==> src/rtl/ece369_pipe_pkg.sv <==
// Shared pipeline definitions for the ECE369 MIPS datapath.
// Provides the instruction/PC widths, the architectural NOP encoding
// (sll $0,$0,0) and the IF/ID queue entry layout.
package ece369_pipe_pkg;

  localparam int INSTR_W = 32;
  localparam int PC_W    = 32;

  localparam logic [INSTR_W-1:0] NOP_WORD = 32'h0000_0000;

  typedef struct packed {
    logic [INSTR_W-1:0] instr;
    logic [PC_W-1:0]    pc4;
  } if_id_entry_t;

  localparam int ENTRY_W = $bits(if_id_entry_t);

endpackage

==> src/rtl/fetch_queue_storage.sv <==
// Entry storage for the IF/ID fetch queue.
// DEPTH flop-based entries, one synchronous write port, one asynchronous
// read port. Data registers carry no reset; validity is tracked by the
// owner of this array.
// Ports:
//   clk    - clock
//   we     - write enable
//   waddr  - write slot index
//   wdata  - entry to write
//   raddr  - read slot index
//   rdata  - entry at raddr (combinational from the registers)
module fetch_queue_storage
  import ece369_pipe_pkg::*;
#(
  parameter int DEPTH = 4
) (
  input  logic                     clk,
  input  logic                     we,
  input  logic [$clog2(DEPTH)-1:0] waddr,
  input  if_id_entry_t             wdata,
  input  logic [$clog2(DEPTH)-1:0] raddr,
  output if_id_entry_t             rdata
);

  localparam int PTR_W = $clog2(DEPTH);

  if_id_entry_t entry_q [DEPTH];

  for (genvar gi = 0; gi < DEPTH; gi++) begin : g_entry
    if_id_entry_t entry_reg;

    always_ff @(posedge clk) begin
      if (we && (waddr == PTR_W'(gi))) begin
        entry_reg <= wdata;
      end
    end

    assign entry_q[gi] = entry_reg;
  end

  assign rdata = entry_q[raddr];

endmodule

==> src/rtl/if_id_fetch_queue.sv <==
// IF/ID decoupling queue.
// Captures fetched {instruction, PC+4} pairs and presents the oldest one
// to decode. Backpressures fetch only once DEPTH words are buffered; a
// taken redirect in ID (ID_flush) discards everything, including the
// word being fetched in the same cycle.
// Ports:
//   Clk, Reset      - clock, asynchronous active-high reset
//   IF_Instruction  - fetched instruction word
//   IF_PC4          - PC+4 of that word
//   IF_valid        - fetch word valid
//   ID_stall        - decode holds the head entry
//   ID_flush        - redirect: discard queued and incoming words
//   IF_stall        - queue full, fetch must hold its PC
//   ID_Instruction  - head instruction, NOP_WORD when empty
//   ID_PC4          - head PC+4, zero when empty
//   ID_valid        - head entry valid
//   occupancy       - number of buffered entries
// All outputs come from registered state only; there is no input-to-output
// combinational path.
module if_id_fetch_queue
  import ece369_pipe_pkg::*;
#(
  parameter int                 DEPTH    = 4,
  parameter logic [INSTR_W-1:0] NOP_WORD = ece369_pipe_pkg::NOP_WORD
) (
  input  logic                       Clk,
  input  logic                       Reset,
  input  logic [INSTR_W-1:0]         IF_Instruction,
  input  logic [PC_W-1:0]            IF_PC4,
  input  logic                       IF_valid,
  input  logic                       ID_stall,
  input  logic                       ID_flush,
  output logic                       IF_stall,
  output logic [INSTR_W-1:0]         ID_Instruction,
  output logic [PC_W-1:0]            ID_PC4,
  output logic                       ID_valid,
  output logic [$clog2(DEPTH+1)-1:0] occupancy
);

  localparam int PTR_W = $clog2(DEPTH);
  localparam int CNT_W = $clog2(DEPTH + 1);

  logic [PTR_W-1:0] rd_ptr_reg;
  logic [PTR_W-1:0] wr_ptr_reg;
  logic [CNT_W-1:0] count_reg;

  logic         full;
  logic         empty;
  logic         push;
  logic         pop;
  if_id_entry_t wr_entry;
  if_id_entry_t head_entry;

  assign full  = (count_reg == CNT_W'(DEPTH));
  assign empty = (count_reg == '0);

  // Full blocks the push even if ID pops in the same cycle: IF_stall is
  // registered, so fetch has already been told to hold this word.
  assign push = IF_valid & ~full  & ~ID_flush;
  assign pop  = ~empty   & ~ID_stall & ~ID_flush;

  assign wr_entry.instr = IF_Instruction;
  assign wr_entry.pc4   = IF_PC4;

  fetch_queue_storage #(
    .DEPTH (DEPTH)
  ) u_storage (
    .clk   (Clk),
    .we    (push),
    .waddr (wr_ptr_reg),
    .wdata (wr_entry),
    .raddr (rd_ptr_reg),
    .rdata (head_entry)
  );

  always_ff @(posedge Clk or posedge Reset) begin
    if (Reset) begin
      rd_ptr_reg <= '0;
      wr_ptr_reg <= '0;
      count_reg  <= '0;
    end else if (ID_flush) begin
      // Collapse to empty at the write pointer; stale slots stay hidden
      // because the outputs are gated by count.
      rd_ptr_reg <= wr_ptr_reg;
      count_reg  <= '0;
    end else begin
      if (push) begin
        wr_ptr_reg <= wr_ptr_reg + 1'b1;
      end
      if (pop) begin
        rd_ptr_reg <= rd_ptr_reg + 1'b1;
      end
      count_reg <= count_reg + CNT_W'(push) - CNT_W'(pop);
    end
  end

  assign IF_stall       = full;
  assign ID_valid       = ~empty;
  assign ID_Instruction = empty ? NOP_WORD : head_entry.instr;
  assign ID_PC4         = empty ? '0       : head_entry.pc4;
  assign occupancy      = count_reg;

  a_count_bound : assert property (@(posedge Clk) disable iff (Reset)
    count_reg <= CNT_W'(DEPTH));
  a_no_underflow : assert property (@(posedge Clk) disable iff (Reset)
    !(pop && empty));
  a_no_overflow : assert property (@(posedge Clk) disable iff (Reset)
    !(push && full));

endmodule

==> config.mk <==
export PLATFORM = asap7
export DESIGN_NAME = if_id_fetch_queue
export DESIGN_NICKNAME = d
export VERILOG_FILES = /design/src/rtl/ece369_pipe_pkg.sv /design/src/rtl/fetch_queue_storage.sv /design/src/rtl/if_id_fetch_queue.sv
export SDC_FILE = /design/constraint.sdc
export NUM_CORES = 1
export LEC_CHECK = 0
export CORE_AREA = 1 1 21.4 21.6
export CORNER = WC
export CTS_CLUSTER_SIZE = 30
export DETAILED_ROUTE_END_ITERATION = 16
export DIE_AREA = 0 0 22.4 22.6
export DONT_BUFFER_PORTS = 1
export SLEW_MARGIN = 10
export SYNTH_ARGS = -nofsm -noshare
export SYNTH_HDL_FRONTEND = slang
export SYNTH_HIERARCHICAL = 1
export SYNTH_MINIMUM_KEEP_SIZE = 0
export SYNTH_SLANG_ARGS = --single-unit
==> constraint.sdc <==
# times in ps, capacitances in fF
create_clock -name Clk -period 540 [get_ports Clk]
set_clock_uncertainty 5 [all_clocks]
set_input_delay 108 -clock Clk [delete_from_list [all_inputs] [get_ports Clk]]
set_output_delay 108 -clock Clk [all_outputs]
set_load 1 [all_outputs]
==> results.sh, run 1 <==
export IMPL_num_nets_final=1786
export IMPL_crit_fanout=14
export IMPL_ant_nets=0
export IMPL_rsz0062_at_grt="yes"
export IMPL_drtPass1Iterations=4
export IMPL_synthesis_area_um2=188
export IMPL_wirelength_mm=4.74
export IMPL_largest_reg_flops=256
export IMPL_clkTransAtPathRegs_ps=22
export IMPL_clkLatencyLatePin_ps=142
export IMPL_ys_flop_type="DFFHQNx1"
export IMPL_timing_hold_ws_ps=18.9
export IMPL_io_buffer_count=0
export IMPL_n_antenna_cell=0
export IMPL_crit_chain="BUFx6f > INVx5 > BUFx12f > NAND2x1 > OA211x2 > AO21x1 > AND2x2"
export IMPL_die_h_um=22.6
export IMPL_end_kind="primary output"
export IMPL_finalHoldViolations=0
export IMPL_start_util=0.451
export IMPL_grt_max_degree=66
export IMPL_synthDistinctLibCells=28
export IMPL_coreArea_um2=418
export IMPL_cts_tree="built"
export IMPL_fp_row_count=76
export IMPL_startpoint_type="flip-flop"
export IMPL_place_hpwl_mm=2.52
export IMPL_cp_slowest_cell="DFFASRHQNx1"
export IMPL_yosysSeqAreaShare=0.410
export IMPL_die_w_um=22.4
export IMPL_outcome="complete, but fails checks"
export IMPL_finalCritPeriodShare=1.12
export IMPL_ff2ff_setup_slack_ps=23
export IMPL_io_pins=138
export IMPL_clockBufferDepth=3
export IMPL_dieArea_um2=506
export IMPL_fin_util=0.510
export IMPL_vdd_ir_drop_worst_mv=3.30
export IMPL_p_per_area_mw_per_mm2=13100
export IMPL_failed_checks="setup timing"
export IMPL_crit_type="reg -> out"
export IMPL_drt_iter0_markers=360
export IMPL_synth_top_cell_area_share=0.396
export IMPL_synth_area_leader_cell="DFFHQNx1"
export IMPL_stdcell_count=1890
export IMPL_cp_arrival_ps=494
export IMPL_via_per_inst=7.53
export IMPL_grt_first_pass_wirelength_mm=7.07
export IMPL_period_minus_slack_ps=607
export IMPL_detail_route_wl_per_cell_um=2.51
export IMPL_worstHoldPathType="in -> reg"
export IMPL_htreeDepth=2
export IMPL_cts_root_buf="BUFx4"
export IMPL_cts_buffers=36
export IMPL_first_global_vias=12680
export IMPL_slew_violations=0
export IMPL_grt_remaining_overflow=0
export IMPL_setup_ws_ps=-67.1
export IMPL_fmax_ghz=1.65
export IMPL_layout_drive_gt1_share=0.396
export IMPL_fin_tns_setup_ps=-3765
export IMPL_yosys_register_bits=263
export IMPL_gp_congestion=0.537
export IMPL_cts_sinks=263
export IMPL_area_growth_syn_to_layout_pct=13.2
export IMPL_syn_inst=1537
export IMPL_vias=14233
export IMPL_syn_mean_instance_area_um2=0.123
export IMPL_pre_cts_slack_ps=38.8
export IMPL_synthTopCellsByArea="DFFHQNx1, OA21x2, AO21x1, NAND2x1, INVx1"
export IMPL_dp_cells=1612
export IMPL_setup_viol=64
export IMPL_p_leak_nw=2500
export IMPL_drv_cap=0
export IMPL_max_stage_delay_ps=92
export IMPL_drc=0
export IMPL_async_flop_share=0.0266
export IMPL_grt_total_usage=0.110
export IMPL_worstMarginPinSlew_ps=214
export IMPL_slew_headroom=0.332
export IMPL_ys_warn_count=33
export IMPL_required_ps=427
critical path, delay by kind of cell, from the launching register on:
kind / cells / cell delay, ps
simple gates: 2 / 50
flops: 1 / 92
compound gates: 2 / 90
buf+inv: 3 / 113
cells in the mapped netlist, types with 2 or more instances:
library cell / count
AND2x2: 68
AND3x1: 2
AND4x1: 64
AO21x1: 181
AO21x2: 13
BUFx12f: 7
BUFx2: 73
BUFx3: 44
BUFx6f: 15
DFFASRHQNx1: 7
DFFHQNx1: 256
INVx1: 205
INVx2: 2
NAND2x1: 130
NOR2x1: 66
OA211x2: 65
OA21x2: 192
OAI21x1: 2
OR3x1: 68
OR4x1: 65
XNOR2x1: 2
XNOR2x2: 4
cells in the final DEF (no fill, tap or decap), types with 7 or more instances in the layout:
cell | Yosys | layout
AND2x2 | 68 | 68
AND4x1 | 64 | 64
AO21x1 | 181 | 181
AO21x2 | 13 | 13
BUFx12f | 7 | 11
BUFx2 | 73 | 215
BUFx3 | 44 | 22
BUFx4 | 0 | 8
BUFx4f | 0 | 12
BUFx5 | 0 | 7
BUFx6f | 15 | 20
BUFx8 | 0 | 32
DFFASRHQNx1 | 7 | 7
DFFHQNx1 | 256 | 256
INVx1 | 205 | 197
NAND2x1 | 130 | 130
NOR2x1 | 66 | 66
OA211x2 | 65 | 65
OA21x2 | 192 | 192
OR3x1 | 68 | 68
OR4x1 | 65 | 65
TIEHIx1 | 1 | 7
final cells by class:
| class | instances | area, um^2 |
|---|---|---|
| Multi-Input combinational cell | 927 | 88.7 |
| Clock inverter | 2 | 0.190 |
| Fill cell | 2255 | 205 |
| Sequential cell | 263 | 77.3 |
| Timing Repair Buffer | 272 | 24.2 |
| Tie cell | 7 | 0.306 |
| Timing Repair inverter | 2 | 0.190 |
| Tap cell | 152 | 4.43 |
| Inverter | 207 | 9.43 |
| Clock buffer | 58 | 8.43 |
through the flow:
| stage | total power, mW | cell area, um^2 |
|---|---|---|
| final | 2.79 | 213 |
| after global routing | 2.89 | 213 |
| after CTS | 2.78 | 209 |
| after detailed placement | 2.24 | 186 |
| after global placement | 2.24 | 186 |
| after floorplan | 2.14 | 189 |
metal layers:
layer / wire length (um) / global-route usage
M6: 0 / 0
M5: 133 / 0.0225
M7: 0 / 0
M2: 1940 / 0.268
M3: 2180 / 0.216
M4: 484 / 0.0316
final timing paths:
path / startpoint / end / cells after the start
min in group asynchronous: Reset / wr_ptr_reg[1] / 4
max in group asynchronous: Reset / occupancy[0] / 4
worst max-delay path: rd_ptr_reg[1] / ID_PC4[15] / 7
worst min-delay path: ID_flush / occupancy[1] / 3
worst min register to register: wr_ptr_reg[1] / wr_ptr_reg[1] / 1
worst max register to register: occupancy[0] / u_storage/entry_q[54] / 9
power by group:
| group | internal [mW] | total, mW | switching (mW) |
|---|---|---|---|
| logic | 0.744 | 1.39 | 0.648 |
| clock network | 0.225 | 0.395 | 0.170 |
| registers | 0.885 | 1.00 | 0.118 |
kinds of logic (layout without fill, tap and decap cells):
family	count (synthesis)	count (layout)	share of synthesized area
flip-flops	263	263	0.410
AND/OR/NAND/NOR	465	465	0.227
other	1	7	0.000232
buffers and inverters	346	541	0.118
AO/OA/AOI/OAI	454	454	0.237
XOR/XNOR	7	7	0.00612
adder cells (fa/ha/maj)	1	1	0.00108
repair_timing:
| action | 4_1_cts | 5_1_grt |
|---|---|---|
| cloned | 12 | 0 |
| setup buffers | 9 | 1 |
| hold buffers | 140 | 56 |
| endpoints found under the setup margin | 65 | 64 |
| resized for setup | 50 | 8 |
| hold endpoints to repair | 187 | 78 |
Power figures use the tool's default switching activity.
==> run 2: changes to the inputs <==
--- a/config.mk
+++ b/config.mk
@@ -11,6 +11,7 @@
 export DETAILED_ROUTE_END_ITERATION = 16
 export DIE_AREA = 0 0 22.4 22.6
 export DONT_BUFFER_PORTS = 1
+export PLACE_DENSITY = 0.73
 export SLEW_MARGIN = 10
 export SYNTH_ARGS = -nofsm -noshare
 export SYNTH_HDL_FRONTEND = slang
==> run 2 against run 1 <==
Against the previous run:
- combinational power hardly changed
- sequential power hardly changed
- fmax increased by 0.17%
- sequential share of layout area barely moved
- critical path type unchanged
- via count is 1.6% higher
- worst setup slack better by 1.0 ps
- routed wire length down 2.4%
- global-route usage fell by 0.37 points
- the run still ends with setup timing unresolved
- hold slack got worse by 4.1 ps
- critical path depth unchanged
- clock-buffer cell count fell by 3
- die area stayed put
==> results.sh, run 2 (synthesized netlist as in run 1, its figures left out) <==
export IMPL_outcome="complete, but fails checks"
export IMPL_failed_checks="setup timing"
export IMPL_detail_route_wl_per_cell_um=2.45
export IMPL_r2r_end="u_storage/entry_q[34]"
export IMPL_final_cell_mix="DFFHQNx1, BUFx2, INVx1, OA21x2, AO21x1"
export IMPL_dr_wl_m3_mm=2.19
export IMPL_p_clk_frac=0.133
export IMPL_cts_sinks=263
export IMPL_wl_m4_um=568
export IMPL_die_w_um=22.4
export IMPL_clockBufferDepth=3
export IMPL_required_ps=427
export IMPL_end_kind="primary output"
export IMPL_slew_headroom=0.236
export IMPL_p_leak_nw=2490
export IMPL_n_antenna_cell=0
export IMPL_grt_first_pass_wirelength_mm=6.94
export IMPL_endpoint="ID_Instruction[8]"
export IMPL_period_minus_slack_ps=606
export IMPL_fmax_ghz=1.65
export IMPL_power_switching_uw=932
export IMPL_multi_input_area_um2=88.7
export IMPL_crit_buf_inv=3
export IMPL_grt_remaining_overflow=0
export IMPL_timing_hold_ws_ps=14.8
export IMPL_routedLengthm2_mm=1.72
export IMPL_fin_tns_setup_ps=-3425
export IMPL_grt_max_degree=74
export IMPL_cp_slowest_cell="DFFASRHQNx1"
export IMPL_clkTransAtPathRegs_ps=20
export IMPL_cts_root_buf="BUFx4"
export IMPL_io_buffer_count=0
export IMPL_layout_drive_gt1_share=0.397
export IMPL_pre_cts_slack_ps=43.2
export IMPL_setup_ws_ps=-66.0
export IMPL_finalCritPeriodShare=1.12
export IMPL_drtPass1Iterations=6
export IMPL_crit_chain="BUFx6f > INVx11 > BUFx16f > NAND2x1 > OA211x2 > AO21x1 > AND2x2"
export IMPL_cp_arrival_ps=493
export IMPL_gp_congestion=0.548
export IMPL_crit_fanout=11
export IMPL_dieArea_um2=506
export IMPL_setup_viol=64
export IMPL_worstMarginPinSlew_ps=244
export IMPL_vias=14464
export IMPL_cp_depth=7
export IMPL_largest_reg_flops=256
export IMPL_drc=0
export IMPL_p_per_area_mw_per_mm2=13000
export IMPL_clkLatencyLatePin_ps=139
export IMPL_power_frac_seq=0.361
export IMPL_regArea_um2=77.3
export IMPL_ant_nets=0
export IMPL_cts_tree="built"
export IMPL_cts_buffers=35
export IMPL_worstHoldPathType="in -> reg"
export IMPL_pwr_share_comb=0.506
export IMPL_drv_cap=0
export IMPL_rsz0062_at_grt="yes"
export IMPL_crit_type="reg -> out"
export IMPL_grt_total_usage=0.107
export IMPL_max_stage_delay_ps=93
export IMPL_die_h_um=22.6
export IMPL_power_share_switching=0.335
export IMPL_path_delay_family="buffers and inverters"
export IMPL_r2r_start="occupancy[0]"
export IMPL_finalHoldViolations=0
export IMPL_layout_commonest_cell="DFFHQNx1"
export IMPL_htreeDepth=2
export IMPL_rr_worst_depth=8
export IMPL_crit_start="rd_ptr_reg[1]"
export IMPL_coreArea_um2=418
export IMPL_via_per_inst=7.64
export IMPL_fp_row_count=76
export IMPL_wirelength_mm=4.63
export IMPL_vdd_ir_drop_worst_mv=3.28
export IMPL_ff2ff_setup_slack_ps=17
export IMPL_first_global_vias=13090
export IMPL_drt_iter0_markers=317
export IMPL_place_hpwl_mm=2.47
export IMPL_num_nets_final=1791
export IMPL_area_growth_syn_to_layout_pct=13.3
export IMPL_start_util=0.451
export IMPL_fillers=2101
export IMPL_io_pins=138
export IMPL_startpoint_type="flip-flop"
export IMPL_slew_violations=0
export IMPL_internal_power_mw=1.85
run 2: cell types whose count changed in the layout (fill, tap and decap cells not counted), moves of 3 or more:
cell     previous run  this run
BUFx12f            11         8
BUFx16f             0         3
BUFx2             215       225
BUFx3              22        19
BUFx5               7         4
BUFx6f             20        17
BUFx8              32        35
run 2: power by group through the flow:
stage / Combinational (mW) / Sequential, mW / Clock [mW]
after detailed placement: 1.20 / 1.02 / 0
after floorplan: 1.13 / 1.01 / 0
after global routing: 1.47 / 1.02 / 0.387
final: 1.41 / 1.00 / 0.369
after CTS: 1.38 / 1.00 / 0.371
after global placement: 1.19 / 1.02 / 0
run 2: repair_timing:
action	in CTS	in global routing
setup buffers	16	5
cloned	12	0
endpoints found under the hold margin	165	104
resized for setup	63	3
hold buffers	135	65
endpoints found under the setup margin	65	64
run 2: through the flow:
step                cell area [um^2]  utilization  instances  power [mW]
finish                           213        0.511       1892        2.78
global route                     213        0.511       1892        2.88
CTS                              208        0.498       1822        2.76
detailed placement               185        0.443       1603        2.22
global placement                 185        0.443       1603        2.22
floorplan                        189            -       1543        2.14
run 2: tightest hold or removal path, delay by kind of cell:
family,cells,cell delay [ps]
AOI/OAI and AO/OA,1,30
and+or+nand+nor,1,26
xor gates and xnor gates,1,16
run 2: how the worst min path moves through the flow:
stage	to	slack [ps]	depth (start not counted)	start
6_report	rd_ptr_reg[1]	15	3	ID_stall
5_1_grt	rd_ptr_reg[1]	2	3	ID_stall
3_5_place_dp	wr_ptr_reg[1]	90	1	wr_ptr_reg[1]
2_1_floorplan	wr_ptr_reg[1]	78	1	wr_ptr_reg[1]
3_3_place_gp	wr_ptr_reg[1]	89	1	wr_ptr_reg[1]
4_1_cts	u_storage/entry_q[230]	0.1	2	IF_Instruction[6]
run 2: per-layer routing:
| metal | track usage | share of wire | vias to the layer above |
|---|---|---|---|
| M1 | - | - | 5486 |
| M2 | 0.250 | 0.37 | 7741 |
| M3 | 0.215 | 0.47 | 1081 |
| M4 | 0.0324 | 0.12 | 156 |
| M5 | 0.0226 | 0.032 | 0 |
| M6 | 0 | 0 | 0 |
| M7 | 0 | 0 | - |
run 2: final cells by class:
cell class,count,area share
clock buffers,55,0.0368
multi-input cells,927,0.416
repair buffers,278,0.117
tie cells,7,0.00144
clock inverters,1,0.000342
flip-flops and latches,263,0.362
inverters,207,0.0442
repair inverters,2,0.00103
well taps,152,0.0208
